==> config.mk <==
export PLATFORM = asap7
export DESIGN_NAME = fetch_sequencer_flat
export DESIGN_NICKNAME = d
export VERILOG_FILES = /design/src/rtl/fetch_sequencer_if.sv /design/src/rtl/fetch_sequencer.sv /design/src/flat_wrapper.sv
export SDC_FILE = /design/constraint.sdc
export NUM_CORES = 1
export LEC_CHECK = 0
export BUFFER_PORTS_ARGS = -buffer_cell BUFx2_ASAP7_75t_R
export CAP_MARGIN = 10
export CORE_MARGIN = 2.5
export CORE_UTILIZATION = 53
export CORNER = TC
export CTS_BUF_LIST = BUFx4_ASAP7_75t_R BUFx8_ASAP7_75t_R
export DETAILED_ROUTE_END_ITERATION = 6
export PLACE_DENSITY = 0.8
export SLEW_MARGIN = 20
export SYNTH_ARGS = -nofsm -noshare
export SYNTH_HDL_FRONTEND = slang
export SYNTH_SLANG_ARGS = --single-unit
==> constraint.sdc <==
# times in ps, capacitances in fF
create_clock -name cpu_clk -period 440 [get_ports cpu_clk]
set_clock_uncertainty 10 [all_clocks]
set_input_delay 66 -clock cpu_clk [delete_from_list [all_inputs] [get_ports cpu_clk]]
set_output_delay 66 -clock cpu_clk [all_outputs]
set_load 2 [all_outputs]
==> src/rtl/fetch_sequencer_if.sv <==
// Memory read port, decode issue handshake and pc redirect signals of the fetch sequencer.
// master: the sequencer; slave: the memory/decode side.
interface fetch_sequencer_if;
    logic        mem_req;
    logic [15:0] mem_addr;
    logic        mem_ack;
    logic [15:0] mem_rdata;
    logic [15:0] ins;
    logic [15:0] ext;
    logic        ins_en;
    logic        ins_ready;
    logic [15:0] ins_pc;
    logic        set_pc;
    logic        add_pc;
    logic [15:0] pc_arg;

    modport master (
        output mem_req, mem_addr, ins, ext, ins_en, ins_pc,
        input  mem_ack, mem_rdata, ins_ready, set_pc, add_pc, pc_arg
    );

    modport slave (
        input  mem_req, mem_addr, ins, ext, ins_en, ins_pc,
        output mem_ack, mem_rdata, ins_ready, set_pc, add_pc, pc_arg
    );
endinterface

==> src/rtl/fetch_sequencer.sv <==
// Fetches an instruction word plus optional extension word and issues the pair to decode.
// Latency: 2 cycles per one-word and 3 per two-word instruction with zero-wait memory.
// Backpressure: the issued pair is held until ins_ready; a memory request is held until mem_ack.
module fetch_sequencer #(
    parameter logic [15:0] RESET_PC  = 16'h0000,
    parameter logic [15:0] EXT_MASK  = 16'hF000,
    parameter logic [15:0] EXT_MATCH = 16'hF000
) (
    input  logic              cpu_clk,
    input  logic              cpu_rst,
    fetch_sequencer_if.master bus
);
    typedef enum logic [1:0] {
        FETCH_INS = 2'd0,
        FETCH_EXT = 2'd1,
        ISSUE     = 2'd2
    } state_t;

    state_t      state;
    logic [15:0] pc;
    logic        flush;
    logic        mem_req_q;
    logic [15:0] mem_addr_q;
    logic [15:0] ins_q;
    logic [15:0] ext_q;
    logic [15:0] ins_pc_q;
    logic        ins_en_q;

    logic        redirect;
    logic [15:0] target;
    logic [15:0] next_pc;
    logic [15:0] pc_inc;
    logic        ack;
    logic        needs_ext;
    logic        accept;

    always_comb begin
        redirect  = bus.set_pc | bus.add_pc;
        target    = bus.set_pc ? bus.pc_arg : (ins_pc_q + bus.pc_arg);
        next_pc   = redirect ? target : pc;
        pc_inc    = pc + 16'd1;
        // an ack only means something while our request is up
        ack       = mem_req_q & bus.mem_ack;
        needs_ext = (bus.mem_rdata & EXT_MASK) == EXT_MATCH;
        accept    = ins_en_q & bus.ins_ready;
    end

    always_ff @(posedge cpu_clk) begin
        if (!cpu_rst) begin
            state      <= FETCH_INS;
            pc         <= RESET_PC;
            flush      <= 1'b0;
            mem_req_q  <= 1'b0;
            mem_addr_q <= RESET_PC;
            ins_q      <= 16'h0000;
            ext_q      <= 16'h0000;
            ins_pc_q   <= 16'h0000;
            ins_en_q   <= 1'b0;
        end else begin
            case (state)
                FETCH_INS, FETCH_EXT: begin
                    if (!mem_req_q) begin
                        // first cycle out of reset: no request in flight yet
                        mem_req_q  <= 1'b1;
                        mem_addr_q <= next_pc;
                        pc         <= next_pc;
                    end else if (ack) begin
                        if (flush || redirect) begin
                            // wrong-path data: drop it and restart at the newest pc
                            flush      <= 1'b0;
                            state      <= FETCH_INS;
                            mem_addr_q <= next_pc;
                            pc         <= next_pc;
                        end else if (state == FETCH_INS) begin
                            ins_q    <= bus.mem_rdata;
                            ins_pc_q <= pc;
                            pc       <= pc_inc;
                            if (needs_ext) begin
                                state      <= FETCH_EXT;
                                mem_addr_q <= pc_inc;
                            end else begin
                                ext_q     <= 16'h0000;
                                state     <= ISSUE;
                                mem_req_q <= 1'b0;
                                ins_en_q  <= 1'b1;
                            end
                        end else begin
                            ext_q     <= bus.mem_rdata;
                            pc        <= pc_inc;
                            state     <= ISSUE;
                            mem_req_q <= 1'b0;
                            ins_en_q  <= 1'b1;
                        end
                    end else if (redirect) begin
                        // request keeps running; its data is discarded on ack
                        pc    <= target;
                        flush <= 1'b1;
                    end
                end
                ISSUE: begin
                    if (accept || redirect) begin
                        ins_en_q   <= 1'b0;
                        state      <= FETCH_INS;
                        mem_req_q  <= 1'b1;
                        mem_addr_q <= next_pc;
                        pc         <= next_pc;
                    end
                end
                default: state <= FETCH_INS;
            endcase
        end
    end

    assign bus.mem_req  = mem_req_q;
    assign bus.mem_addr = mem_addr_q;
    assign bus.ins      = ins_q;
    assign bus.ext      = ext_q;
    assign bus.ins_en   = ins_en_q;
    assign bus.ins_pc   = ins_pc_q;
endmodule

==> src/flat_wrapper.sv <==
// flat-port wrapper written by rule: the top's interface ports become plain ports
module fetch_sequencer_flat 
#(
    parameter logic [15:0] RESET_PC  = 16'h0000,
    parameter logic [15:0] EXT_MASK  = 16'hF000,
    parameter logic [15:0] EXT_MATCH = 16'hF000
)
  (cpu_clk, cpu_rst, bus_mem_req, bus_mem_addr, bus_ins, bus_ext, bus_ins_en, bus_ins_pc, bus_mem_ack, bus_mem_rdata, bus_ins_ready, bus_set_pc, bus_add_pc, bus_pc_arg);
  fetch_sequencer_if bus_i ();
  input  logic cpu_clk;
  input  logic cpu_rst;
  output wire logic [$bits(bus_i.mem_req)-1:0] bus_mem_req;
  output wire logic [$bits(bus_i.mem_addr)-1:0] bus_mem_addr;
  output wire logic [$bits(bus_i.ins)-1:0] bus_ins;
  output wire logic [$bits(bus_i.ext)-1:0] bus_ext;
  output wire logic [$bits(bus_i.ins_en)-1:0] bus_ins_en;
  output wire logic [$bits(bus_i.ins_pc)-1:0] bus_ins_pc;
  input wire logic [$bits(bus_i.mem_ack)-1:0] bus_mem_ack;
  input wire logic [$bits(bus_i.mem_rdata)-1:0] bus_mem_rdata;
  input wire logic [$bits(bus_i.ins_ready)-1:0] bus_ins_ready;
  input wire logic [$bits(bus_i.set_pc)-1:0] bus_set_pc;
  input wire logic [$bits(bus_i.add_pc)-1:0] bus_add_pc;
  input wire logic [$bits(bus_i.pc_arg)-1:0] bus_pc_arg;
  assign bus_mem_req = bus_i.mem_req;
  assign bus_mem_addr = bus_i.mem_addr;
  assign bus_ins = bus_i.ins;
  assign bus_ext = bus_i.ext;
  assign bus_ins_en = bus_i.ins_en;
  assign bus_ins_pc = bus_i.ins_pc;
  assign bus_i.mem_ack = bus_mem_ack;
  assign bus_i.mem_rdata = bus_mem_rdata;
  assign bus_i.ins_ready = bus_ins_ready;
  assign bus_i.set_pc = bus_set_pc;
  assign bus_i.add_pc = bus_add_pc;
  assign bus_i.pc_arg = bus_pc_arg;
  fetch_sequencer #(.RESET_PC(RESET_PC), .EXT_MASK(EXT_MASK), .EXT_MATCH(EXT_MATCH)) u_core (.cpu_clk(cpu_clk), .cpu_rst(cpu_rst), .bus(bus_i));
endmodule
==> results of run 1 <==
-- repair_timing --
action                                  in CTS  in global routing
resized for setup                            0                  2
endpoints found under the hold margin        0                  0
setup buffers                                0                  1
endpoints found under the setup margin       0                  3
-- placed cells by master, fill, tap and decap left out, types with 32 or more instances in the layout --
cell        n
DFFHQNx1   85
INVx1      99
AND3x1     41
BUFx3      32
NOR2x1     33
AO21x1     54
NAND2x1    55
OA211x2    68
BUFx2     103
-- logic make-up (layout without fill, tap and decap cells) --
group / count (synthesis) / in the layout / share of synthesized area, %
buf+inv: 148 / 257 / 9.436
compound gates: 208 / 208 / 28.34
flops: 85 / 85 / 29.87
xor+xnor: 32 / 32 / 6.203
simple gates: 221 / 221 / 24.16
fa+ha+maj: 12 / 12 / 1.986
-- sequential cells by signal, indices dropped and copies added (netlist names), 2 cells and up --
register	cells
u_core.bus.ins_pc	16
u_core.bus.ext	16
u_core.pc	16
u_core.bus.ins	16
u_core.state	2
u_core.bus.mem_addr	16
-- cell type report --
| cell class | instances | area [sq um] | area share [%] |
|---|---|---|---|
| flip-flops and latches | 85 | 24.79 | 26.18 |
| clock inverters | 5 | 0.4228 | 0.4466 |
| repair buffers | 137 | 10.60 | 11.19 |
| well taps | 90 | 2.624 | 2.772 |
| inverters | 104 | 4.622 | 4.881 |
| multi-input cells | 473 | 50.43 | 53.26 |
| clock buffers | 11 | 1.196 | 1.263 |
-- power by group through the flow --
stage          combinational [mW]  sequential (mW)  clock, mW
6_report                    0.135            0.252      0.136
5_1_grt                     0.141            0.253      0.145
4_1_cts                     0.135            0.252      0.138
3_5_place_dp                0.134            0.262          0
3_3_place_gp                0.132            0.262          0
2_1_floorplan               0.101            0.262          0
-- worst register-to-register path, stage by stage, from the launching register on --
cell and delay (ps):
DFFHQNx1 59, INVx1 16, AND2x2 25, FAx1 26, INVx1 18, MAJx2 33, AO221x1 39, BUFx3 25
NAND2x1 13, XNOR2x2 38, AND2x2 20, OA21x2 23, AO21x1 26, AO21x1 24, OA211x2 31
-- metrics by stage --
stage	cell area [sq um]	worst slack, ps
after floorplan	82.97	2.625
after global placement	92.90	3.475
after detailed placement	92.90	-1.636
after CTS	94.52	8.898
after global routing	94.68	0.2719
final	94.68	11.42
-- how the worst max path moves through the flow --
stage | end | from | cells past startpoint | slack (ps)
floorplan | u_core.pc[14] | u_core.pc[0] | 10 | 3
global placement | u_core.bus.mem_addr[14] | bus_pc_arg[0] | 13 | 3
detailed placement | u_core.bus.mem_addr[14] | bus_pc_arg[0] | 13 | -2
CTS | u_core.bus.mem_addr[14] | u_core.bus.ins_pc[0] | 13 | 9
global route | u_core.pc[13] | u_core.bus.ins_pc[1] | 10 | 0.3
finish | u_core.pc[6] | u_core.bus.ins_pc[0] | 14 | 11
-- metal layers --
metal  up-vias  global-route usage, %  part of all wire (%)
M6           0                      0                     0
M1        2646                      -                     -
M3         463                  16.93                    52
M2        3611                  16.01                    33
M5           0                  2.321                   4.5
M7           -                      0                     0
M4          90                  2.666                    11
==> impl_metrics.json, run 1 <==
{
  "numClockSinks": 85,
  "swShare_pct": 30.75,
  "pwr-share-clk_pct": 26.0,
  "crit_slowest_cell": "DFFHQNx1",
  "finalSetupViolCount": 0,
  "worstPathRequired_ps": 493,
  "cts_buffer_depth": 2,
  "ir_drop_v": 0.001733,
  "endpoint_kind": "register",
  "worstReg2RegStart": "u_core.bus.ins_pc[0]",
  "diodes": 0,
  "drcViolationCount": 0,
  "grt_max_degree": 49,
  "nNetsFinal": 849,
  "synth_area_leaders": "DFFHQNx1, OA211x2, NAND2x1",
  "netlist_instances": 706,
  "min_path_cells": 2,
  "place_congestion": 0.5832,
  "critPathTopFamily": "compound AO/OA/AOI/OAI gates",
  "r2r_end": "u_core.pc[6]",
  "synth_top_area_cell": "DFFHQNx1",
  "cts_tree": "built",
  "syn_nets": 745,
  "hold_slack_ps": 19.77,
  "yosysMostFrequentCell": "INVx1",
  "drt_iter0_drc": 200,
  "wire_per_inst_um": 2.252,
  "share_comb_of_total_power_pct": 25.8,
  "cts_buffers": 9,
  "r2r_slack_ps": 11,
  "powerDensity_nw_per_um2": 5536,
  "tns_ps": 0,
  "yosys_warnings": 1,
  "maxSlewHeadroom_pct": 55.26,
  "synth_common_cells": "INVx1, DFFHQNx1, OA211x2",
  "die_x_um": 17.51,
  "synth_top_area_share_pct": 29.87,
  "finalPower_mw": 0.5241,
  "worst_slew_pin_slew_ps": 143.2,
  "root_buffer": "BUFx4",
  "seq_area_frac_synth_pct": 29.87,
  "grt_pass1_vias": 6246,
  "start_util_pct": 54.75,
  "clkLatencyLatePin_ps": 67,
  "drt.antenna.violating_nets": 0,
  "dr.pass1.iters": 4,
  "rsz0062_at_grt": "no",
  "avgSynthCellArea_sq_um": 0.1175,
  "path_cells": "INVx1, AND2x2, FAx1, INVx1, MAJx2, AO221x1, BUFx3, NAND2x1, XNOR2x2, AND2x2, OA21x2, AO21x1, AO21x1, OA211x2",
  "wl_m3_um": 1051,
  "switching_power_mw": 0.1612,
  "fillers": 809,
  "area_growth_pct": 14.11,
  "cp_data_arrival_time_ps": 482,
  "vias_per_cell": 7.525,
  "fin_crit_ps": 428.6,
  "fmax_ghz": 2.333,
  "instances_no_fill": 905,
  "ctsHoldBuffers": 0,
  "async_flop_share_pct": 0,
  "path_clk_slew_ps": 26,
  "crit_fanout": 3,
  "synth_seq_cells": 85,
  "leakage_nw": 89.56,
  "placementRows": 45,
  "grtUsageTotal_pct": 7.864,
  "hold_start": "bus_mem_rdata[5]",
  "hp-class": "in2reg",
  "wl_m2_um": 670,
  "placed_cells": 888,
  "hold_path_end": "u_core.bus.ins[5]",
  "place.detailed.hpwl_um": 1603,
  "synth_cell_types": 37,
  "slowest_delay_ps": 59,
  "synth_top_flop_cell": "DFFHQNx1",
  "grt_overflow_total": 0,
  "wirelength_um": 2038,
  "port_buffers": 103,
  "drive_gt1_share_pct": 42.70,
  "grt_pass1_wl_um": 3128,
  "p_seq_share_pct": 48.2,
  "core_area_sq_um": 151.6,
  "period_share_pct": 97.40,
  "chipHeight_um": 17.51,
  "path_class": "reg2reg",
  "final_max_slew_viol_count": 0,
  "hold_viol": 0,
  "p_int_mw": 0.3629,
  "outcome": "completed",
  "die-area_sq_um": 306.7,
  "fin_util_pct": 62.47,
  "ios": 104,
  "cp-start-kind": "register",
  "dr_wl_m4_um": 224,
  "vias": 6810,
  "maxCapViolCount": 0,
  "ctsHtreeMaxLevel": 3,
  "syn_area_sq_um": 82.98,
  "worst-path-buf-inv": 3,
  "reg2reg_depth": 14
}
No activity file was read; power rests on OpenSTA's default activity.
==> run 2, diff against run 1 <==
--- a/config.mk
+++ b/config.mk
@@ -6,12 +6,12 @@
 export NUM_CORES = 1
 export LEC_CHECK = 0
-export BUFFER_PORTS_ARGS = -buffer_cell BUFx2_ASAP7_75t_R
 export CAP_MARGIN = 10
 export CORE_MARGIN = 2.5
-export CORE_UTILIZATION = 53
+export CORE_UTILIZATION = 55
 export CORNER = TC
 export CTS_BUF_LIST = BUFx4_ASAP7_75t_R BUFx8_ASAP7_75t_R
 export DETAILED_ROUTE_END_ITERATION = 6
-export PLACE_DENSITY = 0.8
+export DONT_BUFFER_PORTS = 1
+export PLACE_DENSITY = 0.73
 export SLEW_MARGIN = 20
 export SYNTH_ARGS = -nofsm -noshare
==> constraint.sdc (replaced) <==
# times in ps, capacitances in fF
create_clock -name cpu_clk -period 460 [get_ports cpu_clk]
set_clock_uncertainty 10 [all_clocks]
set_input_delay 69 -clock cpu_clk [delete_from_list [all_inputs] [get_ports cpu_clk]]
set_output_delay 69 -clock cpu_clk [all_outputs]
set_load 10 [all_outputs]
==> impl_metrics.json, run 2 (synthesized netlist as in run 1, its figures left out) <==
{
  "critPathTopFamily": "simple AND/OR/NAND/NOR gates",
  "grtUsageTotal_pct": 7.819,
  "clkLatencyLatePin_ps": 65,
  "drt.antenna.violating_nets": 0,
  "cts_buffer_depth": 2,
  "die_x_um": 17.28,
  "core_area_sq_um": 145.0,
  "maxSlewHeadroom_pct": 57.33,
  "worstPathRequired_ps": 501,
  "chipHeight_um": 17.28,
  "maxCapViolCount": 0,
  "vias_per_cell": 8.093,
  "path_clk_slew_ps": 26,
  "powerDensity_nw_per_um2": 5733,
  "final_cell_mix": "INVx1, DFFHQNx1, OA211x2, NAND2x1, AO21x1",
  "port_buffers": 0,
  "worst_slew_pin_slew_ps": 136.6,
  "worst-path-buf-inv": 2,
  "final_max_slew_viol_count": 0,
  "finalPower_mw": 0.4972,
  "leakage_nw": 79.20,
  "hold_slack_ps": 5.932,
  "place.detailed.hpwl_um": 1517,
  "fin_crit_ps": 439.5,
  "grt_pass1_vias": 5898,
  "ctsHoldBuffers": 0,
  "fmax_ghz": 2.275,
  "slowest_delay_ps": 66,
  "place_congestion": 0.5511,
  "period_share_pct": 95.55,
  "die-area_sq_um": 298.7,
  "wirelength_um": 1981,
  "root_buffer": "BUFx4",
  "numClockSinks": 85,
  "area_growth_pct": 4.516,
  "finalSetupViolCount": 0,
  "ctsHtreeMaxLevel": 3,
  "nNetsFinal": 744,
  "wire_per_inst_um": 2.482,
  "outcome": "completed",
  "ir_drop_v": 0.001688,
  "placementRows": 44,
  "place_area_sq_um": 85.06,
  "cts_tree": "built",
  "path_cells": "INVx2, AND2x2, FAx1, INVx1, MAJx2, AO221x1, AND3x1, NOR2x1, OA21x2, XNOR2x2, AND3x1, OR4x1, AOI221x1",
  "ios": 104,
  "path_class": "reg2reg",
  "grt_overflow_total": 0,
  "drive_gt1_share_pct": 34.08,
  "drt_iter0_drc": 249,
  "cp_data_arrival_time_ps": 481,
  "vias": 6458,
  "final_common_cell": "INVx1",
  "diodes": 0,
  "final_area_sq_um": 86.72,
  "start_util_pct": 57.23,
  "cts_buffers": 9,
  "cp-start-kind": "register",
  "grt_pass1_wl_um": 3050,
  "dr.pass1.iters": 4,
  "rsz0062_at_grt": "no",
  "crit_slowest_cell": "DFFHQNx1",
  "drcViolationCount": 0,
  "hp-class": "in2reg",
  "path_common_cell": "AND3x1",
  "hold_viol": 0,
  "crit_fanout": 4,
  "endpoint_kind": "register",
  "tns_ps": 0,
  "grt_max_degree": 89
}
[run 2: cell count changes in the layout (fill, tap and decap cells not counted), moves of 2 or more]
| cell | previous run | this run |
|---|---|---|
| BUFx2 | 103 | 0 |
| BUFx6f | 2 | 0 |
| INVx3 | 1 | 3 |
| INVx5 | 2 | 0 |
[run 2: metrics by stage]
step / cells / worst slack (ps) / utilization (%)
6_report: 798 / 20.45 / 59.82
3_3_place_gp: 781 / 27.15 / 58.67
4_1_cts: 797 / 16.05 / 59.75
5_1_grt: 798 / 2.943 / 59.82
3_5_place_dp: 781 / 19.66 / 58.67
2_1_floorplan: 706 / 5.542 / -
[run 2: final cells by class]
type	count	area, sq um
fillers	797	58.26
flip-flops and latches	85	24.79
clock inverters	4	0.2770
inverters	104	4.636
well taps	88	2.566
clock buffers	12	1.298
multi-input cells	473	50.36
repair buffers	32	2.799
[run 2: worst paths after layout]
check	startpoint	endpoint	slack [ps]	cells after the start
worst max-delay path	u_core.bus.ins_pc[0]	u_core.bus.mem_addr[14]	20	13
worst min-delay path	bus_mem_rdata[5]	u_core.bus.ins[5]	6	1
worst max register to register	u_core.bus.ins_pc[0]	u_core.bus.mem_addr[14]	20	13
worst min register to register	u_core.bus.mem_addr[14]	u_core.bus.mem_addr[14]	55	1
[run 2: metal layers]
layer | vias to the layer above | global-route usage (%) | routed length, um
M3 | 521 | 15.65 | 935
M4 | 104 | 3.642 | 265
M2 | 3393 | 15.85 | 654
M6 | 0 | 0 | 0
M1 | 2436 | - | -
M7 | - | 0 | 0
M5 | 4 | 2.889 | 125
[run 2: power breakdown]
part,internal (mW),leakage (nW),switching (mW)
sequential,0.232,18.9,0.0102
combinational,0.0523,58.4,0.0749
clock,0.0533,1.83,0.0742
total,0.338,79.2,0.159
[run 2: repair_timing]
| action | in CTS | in global routing |
|---|---|---|
| setup buffers | 0 | 1 |
| hold endpoints to repair | 0 | 0 |
| endpoints found under the setup margin | 0 | 1 |
| resized for setup | 0 | 0 |
==> run 3, diff against run 2 <==
ABC_AREA = 1   (was unset)
==> impl_metrics.json, run 3 <==
{
  "outcome": "completed",
  "cp_data_arrival_time_ps": 399,
  "fillers": 792,
  "p_int_mw": 0.3332,
  "placed_cells": 768,
  "r2r_end": "u_core.pc[11]",
  "r2r_slack_ps": 104,
  "hold_path_end": "u_core.pc[2]",
  "place_ws_ps": 76.95,
  "seq_area_frac_synth_pct": 29.67,
  "endpoint_kind": "register",
  "pwr-share-clk_pct": 24.3,
  "swShare_pct": 35.56,
  "worstPathRequired_ps": 503,
  "wire_per_inst_um": 2.423,
  "maxSlewHeadroom_pct": 25.82,
  "p_seq_share_pct": 47.6,
  "share_comb_of_total_power_pct": 28.1,
  "clkLatencyLatePin_ps": 67,
  "reg2reg_depth": 11,
  "synth_seq_cells": 85,
  "path_cells": "INVx1, NAND2x1, AOI21x1, AOI21x1, OAI21x1, NAND2x1, AO21x1, AOI21x1, OAI21x1, AOI21x1, AOI21x1",
  "rsz0062_at_grt": "no",
  "tns_ps": 0,
  "synth-adder-area-share_pct": 0.2444,
  "nNetsFinal": 731,
  "final_max_slew_viol_count": 0,
  "min_path_cells": 2,
  "worst_slew_pin_slew_ps": 237.4,
  "netlist_instances": 708,
  "synth_common_cells": "INVx1, DFFHQNx1, NAND2x1",
  "leakage_nw": 72.18,
  "wirelength_um": 1900,
  "synth_compound_area_share_pct": 33.48,
  "layout_setup_ws_ps": 104.3,
  "placementRows": 44,
  "hp-class": "in2reg",
  "synth_top_area_cell": "DFFHQNx1",
  "worstReg2RegStart": "u_core.bus.ins_pc[4]",
  "cp-start-kind": "register",
  "die_x_um": 17.32,
  "path_class": "reg2reg",
  "area_growth_pct": 2.007,
  "switching_power_mw": 0.1839,
  "path_clk_slew_ps": 27,
  "powerDensity_nw_per_um2": 6069,
  "cts_buffer_depth": 2,
  "drt_iter0_drc": 174,
  "vias": 5969,
  "crit_fanout": 4,
  "synth_area_leaders": "DFFHQNx1, AOI21x1, OA211x2",
  "drcViolationCount": 0,
  "slowest_delay_ps": 59,
  "numClockSinks": 85,
  "synth_comb_area_leader": "compound AO/OA/AOI/OAI gates",
  "cts_tree": "built",
  "drt.antenna.violating_nets": 0,
  "grt_max_degree": 58,
  "place_congestion": 0.5796,
  "grtUsageTotal_pct": 7.575,
  "avgSynthCellArea_sq_um": 0.1180,
  "synth_top_flop_cell": "DFFHQNx1",
  "hold_start": "cpu_rst",
  "syn_area_sq_um": 83.53,
  "diodes": 0,
  "dr.pass1.iters": 4,
  "start_util_pct": 57.36,
  "cts_buffers": 9,
  "drive_gt1_share_pct": 23.99,
  "grt_overflow_total": 0,
  "hold_slack_ps": 14.99,
  "final_common_cell": "INVx1",
  "ir_drop_v": 0.001565,
  "hold_viol": 0,
  "maxCapViolCount": 0,
  "cts_setup_buffers": 0,
  "synth_xor_area_share_pct": 6.354,
  "final_cell_mix": "INVx1, DFFHQNx1, NAND2x1, AO21x1, AOI21x1",
  "vias_per_cell": 7.614,
  "root_buffer": "BUFx4",
  "grt_pass1_vias": 5445,
  "ctsHtreeMaxLevel": 3,
  "fmax_ghz": 2.812,
  "worst-path-buf-inv": 1,
  "syn_nets": 747,
  "yosysMostFrequentCell": "INVx1",
  "chipHeight_um": 17.32,
  "synth_cell_types": 35,
  "instances_no_fill": 784,
  "path_common_cell": "AOI21x1",
  "fin_util_pct": 58.51,
  "yosys_warnings": 1,
  "grt_pass1_wl_um": 2932,
  "synth_top_area_share_pct": 29.67,
  "core_area_sq_um": 145.6,
  "fin_crit_ps": 355.7,
  "cts_resized": 0,
  "async_flop_share_pct": 0,
  "critPathTopFamily": "compound AO/OA/AOI/OAI gates",
  "ios": 104,
  "crit_slowest_cell": "DFFHQNx1",
  "finalSetupViolCount": 0,
  "yosys.area_share.simple_pct": 19.76,
  "die-area_sq_um": 300.1,
  "period_share_pct": 77.32,
  "place.detailed.hpwl_um": 1485,
  "port_buffers": 0
}
-- run 3: cell types whose count changed in the layout (fill, tap and decap cells not counted), moves of 21 or more --
cell / change
OAI21x1: +23
AND3x1: -34
BUFx3: -21
XNOR2x2: -23
XOR2x2: +24
AOI21x1: +62
-- run 3: cell families (layout without fill, tap and decap cells) --
group                    Yosys count  count (layout)
buffers and inverters            159             147
XOR/XNOR                          33              33
flip-flops                        85              85
adder cells (fa/ha/maj)            1               1
AO/OA/AOI/OAI                    257             257
AND/OR/NAND/NOR                  173             173
-- run 3: layout make-up --
cell class | instances | area [sq um] | share of cell area (%)
clock buffer | 11 | 1.196 | 1.403
multi-input combinational | 464 | 49.98 | 58.66
inverter | 120 | 5.351 | 6.280
clock inverter | 4 | 0.2916 | 0.3422
sequential | 85 | 24.79 | 29.09
tap | 88 | 2.566 | 3.012
timing repair buffer | 12 | 1.035 | 1.215
-- run 3: worst max path at each step --
| stage | start | slack, ps | endpoint | cells after the start |
|---|---|---|---|---|
| final | u_core.bus.ins_pc[4] | 104 | u_core.pc[11] | 11 |
| after global routing | u_core.bus.ins_pc[5] | 89 | u_core.pc[11] | 11 |
| after CTS | u_core.bus.ins_pc[4] | 104 | u_core.bus.mem_addr[15] | 11 |
| after detailed placement | bus_set_pc | 77 | u_core.pc[0] | 8 |
| after global placement | bus_set_pc | 81 | u_core.pc[0] | 8 |
| after floorplan | u_core.bus.ins_pc[0] | 91 | u_core.bus.mem_addr[8] | 12 |
-- run 3: per-layer routing --
metal | share of wire (%) | vias up | wire, um | track usage, %
M2 | 37 | 3173 | 708 | 16.63
M7 | 0 | - | 0 | 0
M5 | 6.8 | 2 | 130 | 3.464
M1 | - | 2302 | - | -
M3 | 42 | 401 | 803 | 13.25
M4 | 14 | 91 | 258 | 3.965
M6 | 0 | 0 | 0 | 0
-- run 3: power groups by stage --
stage / registers [mW] / clock network (mW) / logic, mW
after global placement: 0.255 / 0 / 0.144
after CTS: 0.246 / 0.126 / 0.146
after floorplan: 0.252 / 0 / 0.140
after detailed placement: 0.255 / 0 / 0.145
after global routing: 0.247 / 0.132 / 0.152
final: 0.246 / 0.126 / 0.145
-- run 3: per-stage QoR --
step           power, mW  area [sq um]
4_1_cts           0.5182         85.21
5_1_grt           0.5313         85.21
3_5_place_dp      0.4002         83.65
2_1_floorplan     0.3922         83.53
6_report          0.5171         85.21
3_3_place_gp      0.3991         83.65
-- run 3: timing repair --
| item | CTS | global route |
|---|---|---|
| endpoints found under the setup margin | 0 | 0 |
| endpoints found under the hold margin | 3 | 0 |
| hold buffers | 1 | 0 |
